==> src/rtl/spi_slave_rx.sv <==
// Purpose: SPI mode-0 slave receiver; oversamples CS/SCLK/MOSI in clk and deserialises F_SIZE-bit MSB-first frames.
// Latency: rx_data/rx_valid update 2 clk edges after the synchroniser first captures SCLK=1 for the last bit.
// Backpressure: a frame completing while rx_valid=1 and rx_ready=0 is dropped and sets sticky overrun.
// Build option: define SPI_SLAVE_MISO_EN to enable the MISO reply path (tx_data/tx_ack); otherwise MISO and tx_ack are tied 0.
module spi_slave_rx #(
   parameter int F_SIZE  = 8,
   parameter int C_SIZE  = $clog2(F_SIZE) + 1,
   parameter int FC_SIZE = 8
) (
   input  logic               clk,
   input  logic               rst,
   input  logic               CS,
   input  logic               SCLK,
   input  logic               MOSI,
   output logic               MISO,
   output logic [F_SIZE-1:0]  rx_data,
   output logic               rx_valid,
   input  logic               rx_ready,
   input  logic [F_SIZE-1:0]  tx_data,
   output logic               tx_ack,
   output logic               overrun,
   output logic               frame_err,
   output logic [FC_SIZE-1:0] frame_cnt,
   output logic               busy
);

   localparam logic [0:0] IDLE   = 1'b0;
   localparam logic [0:0] ACTIVE = 1'b1;

   logic              cs_s1, cs_s2, cs_s3;
   logic              sclk_s1, sclk_s2, sclk_s3;
   logic              mosi_s1, mosi_s2;
   logic [0:0]        state;
   logic [C_SIZE-1:0] bit_cnt;
   logic [F_SIZE-2:0] shift_reg;

   logic              sclk_rise, sclk_fall, cs_fall, cs_rise;
   logic              in_active, last_bit, frame_done;
   logic [F_SIZE-1:0] frame_word;

   // Bring the asynchronous SPI pins into clk; the third stage gives edge detection.
   always_ff @(posedge clk) begin
      if (rst) begin
         cs_s1   <= 1'b1;
         cs_s2   <= 1'b1;
         cs_s3   <= 1'b1;
         sclk_s1 <= 1'b0;
         sclk_s2 <= 1'b0;
         sclk_s3 <= 1'b0;
         mosi_s1 <= 1'b0;
         mosi_s2 <= 1'b0;
      end else begin
         cs_s1   <= CS;
         cs_s2   <= cs_s1;
         cs_s3   <= cs_s2;
         sclk_s1 <= SCLK;
         sclk_s2 <= sclk_s1;
         sclk_s3 <= sclk_s2;
         mosi_s1 <= MOSI;
         mosi_s2 <= mosi_s1;
      end
   end

   assign sclk_rise  = sclk_s2 & ~sclk_s3;
   assign sclk_fall  = ~sclk_s2 & sclk_s3;
   assign cs_fall    = ~cs_s2 & cs_s3;
   assign cs_rise    = cs_s2 & ~cs_s3;
   assign in_active  = (state == ACTIVE);
   assign last_bit   = (bit_cnt == C_SIZE'(F_SIZE - 1));
   // A rising SCLK that coincides with CS going high belongs to no frame.
   assign frame_done = in_active & ~cs_rise & sclk_rise & last_bit;
   assign frame_word = {shift_reg, mosi_s2};
   assign busy       = in_active;

   // Frame FSM: track CS, shift MOSI on SCLK rise, flag frames cut short by CS.
   always_ff @(posedge clk) begin
      if (rst) begin
         state     <= IDLE;
         bit_cnt   <= '0;
         shift_reg <= '0;
         frame_err <= 1'b0;
      end else begin
         frame_err <= 1'b0;
         case (state)
            IDLE: begin
               if (cs_fall) begin
                  state   <= ACTIVE;
                  bit_cnt <= '0;
               end
            end
            ACTIVE: begin
               if (cs_rise) begin
                  state     <= IDLE;
                  bit_cnt   <= '0;
                  frame_err <= (bit_cnt != '0);
               end else if (sclk_rise) begin
                  shift_reg <= frame_word[F_SIZE-2:0];
                  bit_cnt   <= last_bit ? '0 : bit_cnt + 1'b1;
               end
            end
            default: state <= IDLE;
         endcase
      end
   end

   // Output holding register with valid/ready handshake, drop-on-full and frame counting.
   always_ff @(posedge clk) begin
      if (rst) begin
         rx_data   <= '0;
         rx_valid  <= 1'b0;
         overrun   <= 1'b0;
         frame_cnt <= '0;
      end else begin
         if (frame_done) begin
            frame_cnt <= frame_cnt + 1'b1;
            if (!rx_valid || rx_ready) begin
               rx_data  <= frame_word;
               rx_valid <= 1'b1;
            end else begin
               overrun <= 1'b1;
            end
         end else if (rx_valid && rx_ready) begin
            rx_valid <= 1'b0;
         end
      end
   end

`ifdef SPI_SLAVE_MISO_EN
   logic [F_SIZE-1:0] tx_shift;
   logic              skip_fall;

   // Reply shifter: load at CS fall and at each frame end, shift on SCLK fall.
   // The SCLK fall that trails the last bit of a frame must not consume the MSB
   // of the reply just loaded for the next frame, so that one fall is skipped.
   always_ff @(posedge clk) begin
      if (rst) begin
         tx_shift  <= '0;
         skip_fall <= 1'b0;
         tx_ack    <= 1'b0;
      end else begin
         tx_ack <= 1'b0;
         if (!in_active && cs_fall) begin
            tx_shift  <= tx_data;
            tx_ack    <= 1'b1;
            skip_fall <= 1'b0;
         end else if (frame_done) begin
            tx_shift  <= tx_data;
            tx_ack    <= 1'b1;
            skip_fall <= 1'b1;
         end else if (in_active && sclk_fall) begin
            if (skip_fall) begin
               skip_fall <= 1'b0;
            end else begin
               tx_shift <= {tx_shift[F_SIZE-2:0], 1'b0};
            end
         end
      end
   end

   assign MISO = in_active & tx_shift[F_SIZE-1];
`else
   logic unused_tx_data;

   assign unused_tx_data = ^tx_data;
   assign MISO           = 1'b0;
   assign tx_ack         = 1'b0;
`endif

endmodule

==> config.mk <==
export PLATFORM = ihp-sg13g2
export DESIGN_NAME = spi_slave_rx
export DESIGN_NICKNAME = d
export VERILOG_FILES = /design/src/rtl/spi_slave_rx.sv
export SDC_FILE = /design/constraint.sdc
export NUM_CORES = 1
export LEC_CHECK = 0
export BUFFER_PORTS_ARGS = -buffer_cell sg13g2_buf_2
export CAP_MARGIN = 40
export CORE_UTILIZATION = 55
export DETAILED_ROUTE_END_ITERATION = 6
export PLACE_DENSITY = 0.92
export RECOVER_POWER = 50
export SLEW_MARGIN = 20
export SYNTH_ARGS = -nofsm -noshare
export SYNTH_HDL_FRONTEND = slang
export SYNTH_SLANG_ARGS = --single-unit
==> constraint.sdc <==
create_clock -name clk -period 2.28 [get_ports clk]
set_input_delay 0.114 -clock clk [delete_from_list [all_inputs] [get_ports clk]]
set_output_delay 0.114 -clock clk [all_outputs]
set_load 0.01 [all_outputs]
======== Word-level counts from Yosys, hierarchy flattened ========
Cells that the tools add are included.
operators by class
  $add $sub $neg .......................... 2
  equal/unequal tests ..................... 4
  multiplexer cells ....................... 11
  bitwise gates (word level) .............. 12
  reduce and logical (&&, ||, !) cells .... 11
operators with widths
  kind                                           number
  2-to-1 mux 4 bit                               4
  adder 8 x 1 -> 8 bit, second input constant    1
  case mux 4 bit (2 select lines)                1
  AND reduction 2 bit                            4
  bitwise AND 1 bit                              6
  inverter 1 bit                                 6
  2-to-1 mux 1 bit                               5
  adder 4 x 1 -> 4 bit, second input constant    1
  == test 4 x 3 -> 1 bit, second input constant  1
  nonzero test 4 bit                             1
  != test 3 x 1 -> 1 bit, second input constant  1
  AND reduction 3 bit                            1
  OR reduction 3 bit                             1
  != test 2 x 1 -> 1 bit, second input constant  1
  != test 2 bit, second input constant           1
  case mux 1 bit (2 select lines)                1
  nonzero test 2 bit                             1
  logical AND 1 bit                              1
  zero test 1 bit                                1
  logical OR 1 bit                               1
storage, ports and cells
  flip-flop bits (word level) ............. 39
  bits of input ports ..................... 14
  output and inout bits ................... 22
  word-level logic and storage cells ...... 56

======== Depth between registers and ports, before layout ========
Gate-level depths: netlist (run 1).
  word-level depth ........................ 8
  mapped depth ............................ 6
  depth with buffers taken out ............ 4

======== Least setup slack after synthesis (run 1) ========
Ideal clock, no wire load.
  path type ............................... flip-flop to flip-flop
  from .................................... register bit_cnt[1]
  to ...................................... register rx_data[0]
  library setup time ...................... 0.122 ns
  data arrival time ....................... 1.008 ns
  data required time ...................... 2.158 ns
  slack ................................... 1.150 ns
  cell stages (with the launch flop) ...... 6
  clock period less this slack ............ 1.130 ns
  cells stage by stage .................... dfrbpq_1 -> nand3_1 -> or2_1 -> buf_4 -> nor3_2 -> mux2_1
on the way
  longest elaborated chain between the ends .. 3
RTL lines
  what                           line  source
  start, declared                34    logic [C_SIZE-1:0] bit_cnt;
  start signal, assigned         98    bit_cnt <= last_bit ? '0 : bit_cnt + 1'b1;
  == test 4 x 3 -> 1 bit         69    assign last_bit = (bit_cnt == C_SIZE'(F_SIZE - 1));
  bitwise AND 1 bit              71    assign frame_done = in_active & ~cs_rise & sclk_rise & last_bit;
  AND reduction 2 bit (no line)  n/a
  end signal, assigned           117   rx_data <= frame_word;
  end, declared                  16    output logic [F_SIZE-1:0] rx_data,
Every way passes these cells.
A chain may end at the register's enable or synchronous reset.

======== Final worst setup path (run 1) ========
  from .................................... register cs_s3
  to ...................................... register rx_data[6]
on the way
  longest elaborated chain between the ends .. 7
RTL lines
  what                             line  source
  start, declared                  30    logic cs_s1, cs_s2, cs_s3;
  start signal, assigned           55    cs_s3 <= cs_s2;
  inverter 1 bit                   67    assign cs_rise = cs_s2 & ~cs_s3;
  bitwise AND 1 bit                67
  inverter 1 bit (no line)         n/a
  bitwise AND 1 bit (3 in series)  71
  AND reduction 2 bit (no line)    n/a
Every way passes these cells.

==> flow_metrics.tcl, run 1 <==
set metrics [dict create \
    synth.largest_area_cell "dfrbpq_1" \
    io_buffers 25 \
    crit_fanout 8 \
    cts-resized-gates 0 \
    start_kind "flop" \
    wl_um 4972 \
    die-area_um2 12740 \
    cts_hold_buffers 0 \
    syn-instance-count 188 \
    synth_area_leaders "dfrbpq_1, nor2b_1, mux2_1" \
    worst_hold_startpoint "MOSI" \
    io_pins 36 \
    path_class "flop to flop" \
    grtUsageTotal_pct 5.927 \
    ir_drop_v 0.002225 \
    core_area_um2 5842 \
    synth-seq-cells 39 \
    final.period_utilization_pct 59.16 \
    diodes 0 \
    yosys.area_share.simple_pct 24.81 \
    crit_slowest_cell "nor3_2" \
    yosys.cell_types.count 27 \
    drive_gt1_share_pct 6.538 \
    die_y_um 112.9 \
    hold_viol_final 0 \
    period_needed_ns 1.349 \
    h-tree-depth 3 \
    synth_mux_area_share_pct 7.073 \
    route.detailed.drc 0 \
    reg2reg_depth 4 \
    crit_chain "nand2b_1 -> nand3_1 -> nor3_2 -> mux2_1" \
    ys_seq_area_share_pct 57.29 \
    nets 275 \
    clockRootBuffer "buf_4" \
    max_freq_mhz 741.3 \
    avgViaCountPerCell 5.400 \
    status "complete, no violations" \
    vias 1404 \
    dp_hpwl_um 3734 \
    setup_violations 0 \
    netlist.area_leader.share_pct 57.29 \
    rows 20 \
    area_growth_pct 17.63 \
    dr.pass1.iters 4 \
    regToRegStartpoint "cs_s3" \
    ys_warn_count 1 \
    grt_pass1_vias 1404 \
    dr.first_iter.drc_count 127 \
    maxSlewViolCount 0 \
    cp.arrival_ns 1.45 \
    wl_per_cell_um 19.12 \
    layout_common_cells "dfrbpq_1, tiehi, buf_1" \
    synth_area_per_cell_um2 17.74 \
    reg2reg_slack_ns 0.93 \
    antenna_found_initial 0 \
    fanout_violations 0 \
    antenna_left 0 \
    rsz0062_at_grt "no" \
    cts.sinks 39 \
    min_path_cells 2 \
    power_density_nw_per_um2 320.2 \
    cts_buffers 9 \
    syn-cell-area_um2 3335 \
    synth_xor_area_share_pct 0 \
    slew_headroom_pct 85.17 \
    cts_setup_buffers 0 \
    cts_tree "done" \
    timing.max_cap.violations 0 \
    skew_ns 0.003912 \
    grt_max_degree 9 \
    min_to "mosi_s1" \
    cp-end-kind "flop" \
    overflow 0 \
    p_leak_nw 133.7 \
    crit_required_ns 2.39 \
    start_util_pct 57.08 \
    synth_comb_area_leader "simple AND/OR/NAND/NOR gates" \
    clock_latency_ns 0.22 \
    hp-class "primary input to flop" \
    fin_setup_tns_ns 0 \
    synth_compound_area_share_pct 6.420 \
    tap-cell-count 0 \
    clk_pin_slew_ns 0.04 \
    tightest_slew_ns 0.3719 \
    instances_no_fill 260 \
    clockBufferDepth 2 \
    die_w_um 112.9 \
    max_stage_delay_ns 0.38 \
    place.gp.congestion 0.4671 \
    dp_cells 250 \
    timing.rr.end "rx_data[6]" \
    grt_first_pass_wirelength_um 8150 \
]
## logic make-up after synthesis
logic type             Yosys count
flip-flops                      39
AO/OA/AOI/OAI                   23
other                            2
AND/OR/NAND/NOR                 92
buffers and inverters           19
multiplexers                    13
## Yosys cell counts
cell      number
tielo          1
nand2b_1       3
nor3_2         1
tiehi          1
inv_1          7
mux2_1        13
nand3_1        9
nand4_1        2
or3_1          1
nor3_1         5
o21ai_1        5
nor2b_2        1
dfrbpq_1      39
buf_1         11
or4_1          2
or2_1          4
nand2_1       19
a21oi_1       17
nor4_1         3
a221oi_1       1
nor2b_1       29
and3_1         1
nand3b_1       1
and2_1         1
nor2_1         9
or2_2          1
buf_4          1
## final cells by class
type,instances,area (µm²)
tie cells,41,297.6
clock inverters,1,5.443
flip-flops and latches,39,1911
clock buffers,9,130.6
repair buffers,35,263.1
multi-input cells,128,1277
inverters,7,38.10
fillers,300,1920
## how the worst max path moves through the flow
stage / from / endpoint / slack (ns)
after floorplan: bit_cnt[1] / rx_data[0] / 1.15
after global placement: sclk_s2 / rx_data[1] / 0.98
after detailed placement: cs_s3 / rx_data[6] / 0.95
after CTS: cs_s3 / rx_data[6] / 0.93
after global routing: cs_s3 / rx_data[6] / 0.82
final: cs_s3 / rx_data[6] / 0.93
## per-stage QoR
stage          power (mW)  utilization [%]  cell area, µm²  worst slack (ns)  hold slack [ns]
6_report            1.256            67.14            3923            0.9311          0.03807
5_1_grt             1.296            67.14            3923            0.8160          0.01010
2_1_floorplan      0.9630                -            3618             1.150           0.2041
3_3_place_gp       0.9704            65.43            3823            0.9781           0.2483
4_1_cts             1.266            67.76            3959            0.9308          0.02615
3_5_place_dp       0.9712            65.43            3823            0.9471           0.2494
## critical path, delay by kind of cell (launching register included)
family,cells,cell delay (ns)
DFF,1,0.20
muxes,1,0.24
and+or+nand+nor,3,0.78
## layer usage
metal	wire, µm	vias up	global-route usage, %
Metal2	2796	622	16.20
Metal5	4	-	0
Metal4	72	2	0
Metal3	2099	22	8.489
Metal1	-	758	-
## power breakdown
part	internal (mW)	switching, mW	total (mW)
Combinational	0.0105	0.0237	0.0342
Clock	0.146	0.149	0.295
Sequential	0.925	0.00187	0.927
Total	1.08	0.174	1.26
Power figures use the tool's default switching activity.
==> run 2, diff against run 1 <==
--- a/config.mk
+++ b/config.mk
@@ -5,11 +5,12 @@
 export SDC_FILE = /design/constraint.sdc
 export NUM_CORES = 1
 export LEC_CHECK = 0
+export ABC_AREA = 1
 export BUFFER_PORTS_ARGS = -buffer_cell sg13g2_buf_2
 export CAP_MARGIN = 40
-export CORE_UTILIZATION = 55
+export CORE_UTILIZATION = 54
 export DETAILED_ROUTE_END_ITERATION = 6
-export PLACE_DENSITY = 0.92
+export PLACE_DENSITY = 0.91
 export RECOVER_POWER = 50
 export SLEW_MARGIN = 20
 export SYNTH_ARGS = -nofsm -noshare
==> constraint.sdc (replaced) <==
create_clock -name clk -period 1.4 [get_ports clk]
set_input_delay 0.07 -clock clk [delete_from_list [all_inputs] [get_ports clk]]
set_output_delay 0.07 -clock clk [all_outputs]
set_load 0.01 [all_outputs]
==> run 2 against run 1 <==
Sequential power rose by 64%; power increased by 63%; die area fell by 3.2%; count of clock-buffer cells in the layout stayed put; worst hold slack gained 0.033 ns; global-route usage shrank 0.32 points; clock skew decreased by 0.0015 ns; critical path type unchanged; largest cell class unchanged; largest power group unchanged.
==> flow_metrics.tcl, run 2 <==
set metrics [dict create \
    place.gp.congestion 0.4542 \
    cpMostUsedCell "nand2_2" \
    p_int_mw 1.776 \
    p_sw_share_pct 13.39 \
    multi_input_area_um2 994.3 \
    grt_pass1_vias 1266 \
    comb_power_share_pct 3.2 \
    timing.hold.ws_ns 0.07100 \
    status "complete, no violations" \
    instances_no_fill 260 \
    diodes 0 \
    post-synth-top-count-cell "dfrbpq_1" \
    cts_buffers 9 \
    cp.arrival_ns 1.25 \
    die_w_um 111.1 \
    total_power_mw 2.051 \
    ir_drop_v 0.003276 \
    cts.sinks 39 \
    synth.largest_area_cell "dfrbpq_1" \
    vias 1237 \
    die-area_um2 12340 \
    cts-resized-gates 0 \
    clockRootBuffer "buf_4" \
    route.detailed.drc 0 \
    tightest_slew_ns 0.2180 \
    power_density_nw_per_um2 543.9 \
    io_pins 36 \
    wl_um 4318 \
    setup_violations 0 \
    synth-seq-cells 39 \
    crit_slowest_cell "dfrbpq_1" \
    grt_max_degree 9 \
    nets 275 \
    synth_common_cells "dfrbpq_1, nor2_1, inv_1, a21oi_1" \
    ys_warn_count 1 \
    period_needed_ns 1.162 \
    start_kind "flop" \
    fin_ws_ns 0.2380 \
    path_class "flop to flop" \
    reg2reg_slack_ns 0.24 \
    hold_viol_final 0 \
    synth_area_per_cell_um2 17.07 \
    final_util_pct 69.66 \
    hp-class "primary input to flop" \
    core_area_um2 5412 \
    io_buffers 25 \
    clockBufferDepth 2 \
    dp_slack_ns 0.2415 \
    dr.pass1.iters 4 \
    power_switching_mw 0.2745 \
    dp_cells 247 \
    cp-end-kind "flop" \
    die_y_um 111.1 \
    layout_common_cells "dfrbpq_1, tiehi, nor2_1" \
    skew_ns 0.002428 \
    crit_required_ns 1.49 \
    antenna_left 0 \
    final.period_utilization_pct 83.00 \
    p_seq_share_pct 74.3 \
    grtUsageTotal_pct 5.607 \
    crit_fanout 8 \
    timing.max_cap.violations 0 \
    drive_gt1_share_pct 11.92 \
    ys_seq_area_share_pct 61.15 \
    num-fill-cells 273 \
    crit_chain "nand2_2 -> nor2_1 -> nand2_2 -> nor2_2 -> nand2_2 -> buf_1 -> inv_4 -> nor2_1 -> nor3_2" \
    dp_hpwl_um 3498 \
    syn-cell-area_um2 3124 \
    post_dp_cell_area_um2 3627 \
    rsz0062_at_grt "no" \
    slew_headroom_pct 91.31 \
    max_freq_mhz 860.6 \
    grt_first_pass_wirelength_um 7430 \
    syn-instance-count 183 \
    clk_pin_slew_ns 0.04 \
    cts_tree "done" \
    wl_per_cell_um 16.61 \
    overflow 0 \
    yosys.cell_types.count 21 \
    dr.first_iter.drc_count 127 \
    tap-cell-count 0 \
    fin_setup_tns_ns 0 \
    start_util_pct 57.73 \
    avgViaCountPerCell 4.758 \
    clkPwrFrac_pct 22.5 \
    area_growth_pct 20.67 \
    netlist.area_leader.share_pct 61.15 \
    max_stage_delay_ns 0.21 \
    p_leak_nw 116.7 \
    rows 19 \
    h-tree-depth 3 \
    antenna_found_initial 0 \
    fanout_violations 0 \
    final_area_um2 3770 \
    synth_area_leaders "dfrbpq_1, nor2_1, a21oi_1" \
    regArea_um2 1911 \
    maxSlewViolCount 0 \
    yosys_most_used_dff "dfrbpq_1" \
    clock_latency_ns 0.22 \
]
## run 2: path summary, 6_finish.rpt
check             startpoint         end  cells past startpoint
setup reg to reg  bit_cnt[1]  rx_data[1]                      9
hold reg to reg      mosi_s1     mosi_s2                      1
setup / recovery  bit_cnt[1]  rx_data[1]                      9
hold / removal           rst     overrun                      2
## run 2: cells by family (layout without fill, tap and decap cells)
group	Yosys count	after routing	share of synthesized area [%]
AND/OR/NAND/NOR	85	85	24.56
flip-flops	39	39	61.15
other	2	41	0.4646
AO/OA/AOI/OAI	25	25	7.259
buffers and inverters	32	70	6.562
## run 2: area by class of cell
class | instances | area share [%]
sequential | 39 | 50.67
multi-input combinational | 110 | 26.37
tie | 41 | 7.892
timing repair buffer | 34 | 7.507
inverter | 26 | 3.946
clock buffer | 9 | 3.465
clock inverter | 1 | 0.1444
## run 2: timing repair
item,in CTS,in global routing
hold buffers,3,0
setup buffers,0,0
endpoints found under the hold margin,3,0
## run 2: per-layer routing
metal   wire (µm)  track usage [%]  vias to the layer above
Metal5          0                0                        -
Metal4         54                0                        0
Metal3       1581            7.452                       14
Metal2       2681            16.13                      498
Metal1          -                -                      725
## run 2: power groups by stage
stage	Combinational [mW]	Clock [mW]	Sequential, mW
2_1_floorplan	0.0461	0	1.54
3_3_place_gp	0.0575	0	1.54
3_5_place_dp	0.0589	0	1.54
4_1_cts	0.0639	0.480	1.52
5_1_grt	0.0767	0.516	1.52
6_report	0.0659	0.462	1.52
## run 2: worst max-delay path, delay by kind of cell (launching register included)
family | cells | cell delay, ns
flops | 1 | 0.21
buf+inv | 2 | 0.23
simple gates | 7 | 0.60
==> run 3, diff against run 2 <==
--- a/config.mk
+++ b/config.mk
@@ -5,12 +5,12 @@
 export SDC_FILE = /design/constraint.sdc
 export NUM_CORES = 1
 export LEC_CHECK = 0
-export ABC_AREA = 1
+export ABC_AREA = 0
 export BUFFER_PORTS_ARGS = -buffer_cell sg13g2_buf_2
 export CAP_MARGIN = 40
-export CORE_UTILIZATION = 54
+export CORE_UTILIZATION = 55
 export DETAILED_ROUTE_END_ITERATION = 6
-export PLACE_DENSITY = 0.91
+export PLACE_DENSITY = 0.92
 export RECOVER_POWER = 50
 export SLEW_MARGIN = 20
 export SYNTH_ARGS = -nofsm -noshare
==> constraint.sdc (replaced) <==
create_clock -name clk -period 1.21 [get_ports clk]
set_input_delay 0.0605 -clock clk [delete_from_list [all_inputs] [get_ports clk]]
set_output_delay 0.0605 -clock clk [all_outputs]
set_load 0.01 [all_outputs]
==> run 3 against run 2 <==
Fmax rose by 4.5%; routed wire length rose by 15%; sequential share of layout area fell by 3.0 points; critical path type unchanged; largest cell class unchanged; highest routed layer unchanged.
==> flow_metrics.tcl, run 3 (synthesis results as in run 1) <==
set metrics [dict create \
    grt_pass1_vias 1364 \
    place.gp.congestion 0.4670 \
    period_needed_ns 1.112 \
    fin_ws_ns 0.09829 \
    vias 1382 \
    path_class "flop to flop" \
    dp_slack_ns 0.1160 \
    grtUsageTotal_pct 5.944 \
    clockBufferDepth 2 \
    fin_setup_tns_ns 0 \
    crit_required_ns 1.31 \
    antenna_left 0 \
    io_buffers 25 \
    timing.max_cap.violations 0 \
    num-fill-cells 290 \
    diodes 0 \
    status "complete, no violations" \
    clockRootBuffer "buf_4" \
    start_util_pct 57.08 \
    p_leak_nw 130.8 \
    timing.rr.end "frame_cnt[2]" \
    avgViaCountPerCell 5.157 \
    endpoint "frame_cnt[2]" \
    start_kind "flop" \
    dp_cells 254 \
    reg2reg_depth 5 \
    hp-class "primary input to flop" \
    final_util_pct 68.63 \
    slew_headroom_pct 91.85 \
    cts.sinks 39 \
    area_growth_pct 20.24 \
    maxSlewViolCount 0 \
    max_freq_mhz 899.5 \
    dr.first_iter.drc_count 76 \
    tap-cell-count 0 \
    fanout_violations 0 \
    cp.arrival_ns 1.22 \
    regArea_um2 1911 \
    layout_common_cells "dfrbpq_1, tiehi, buf_1" \
    h-tree-depth 3 \
    critPathLaunch "cs_s3" \
    die_w_um 112.9 \
    core_area_um2 5842 \
    wl_per_cell_um 18.45 \
    power_density_nw_per_um2 591.9 \
    regToRegStartpoint "cs_s3" \
    nets 283 \
    tightest_slew_ns 0.2043 \
    cts-resized-gates 0 \
    dr.pass1.iters 4 \
    setup_violations 0 \
    grt_max_degree 9 \
    timing.hold.ws_ns 0.07811 \
    rows 20 \
    instances_no_fill 268 \
    route.detailed.drc 0 \
    wl_um 4945 \
    final.period_utilization_pct 91.88 \
    crit_fanout 5 \
    drive_gt1_share_pct 6.716 \
    ir_drop_v 0.004069 \
    die_y_um 112.9 \
    cp-end-kind "flop" \
    reg2reg_slack_ns 0.1 \
    io_pins 36 \
    hold_viol_final 0 \
    cts_buffers 9 \
    cts_tree "done" \
    overflow 0 \
    antenna_found_initial 0 \
    clk_pin_slew_ns 0.04 \
    multi_input_area_um2 1277 \
    skew_ns 0.005394 \
    die-area_um2 12740 \
    worst_hold_startpoint "rx_ready" \
    clock_latency_ns 0.22 \
    grt_first_pass_wirelength_um 8064 \
    dp_hpwl_um 3704 \
]
run 3: through the flow:
| step | power [mW] | area (µm²) |
|---|---|---|
| after detailed placement | 1.831 | 3857 |
| after global placement | 1.830 | 3857 |
| final | 2.373 | 4010 |
| after global routing | 2.446 | 4010 |
| after floorplan | 1.815 | 3618 |
| after CTS | 2.382 | 4042 |
run 3: timing repair:
item                                    in CTS  in global routing
hold buffers                                 3                  0
endpoints found under the hold margin        3                  0
setup buffers                                0                  1
endpoints found under the setup margin       0                  6
run 3: cell type report:
type	instances	area share (%)
inverter	7	0.9502
clock inverter	1	0.1357
sequential	39	47.65
tie	41	7.421
timing repair buffer	43	8.733
clock buffer	9	3.258
multi-input combinational	128	31.86
run 3: routing by layer:
layer   global-route usage (%)  wire, µm  vias up
Metal3                   8.201      1984       32
Metal4                  0.5730       230        0
Metal2                   16.08      2730      573
Metal5                       0         0        -
Metal1                       -         -      777
run 3: critical path, stage by stage (launching register included):
cell and delay, ns:
dfrbpq_1 0.21, nand2b_1 0.13, nand3_1 0.17, buf_1 0.15, nor3_1 0.15, mux2_1 0.19
run 3: where the power goes:
| part | switching (mW) | total [mW] | internal (mW) |
|---|---|---|---|
| logic | 0.0455 | 0.0709 | 0.0254 |
| clock network | 0.280 | 0.555 | 0.275 |
| registers | 0.00386 | 1.75 | 1.74 |
run 3: worst min-delay path by stage:
stage	slack, ns	end	cells past startpoint
final	0.08	rx_valid	4
after global routing	0.08	rx_valid	4
after CTS	0.07	rx_valid	4
after global placement	0.21	sclk_s1	2
after floorplan	0.15	mosi_s1	1
after detailed placement	0.22	sclk_s1	2
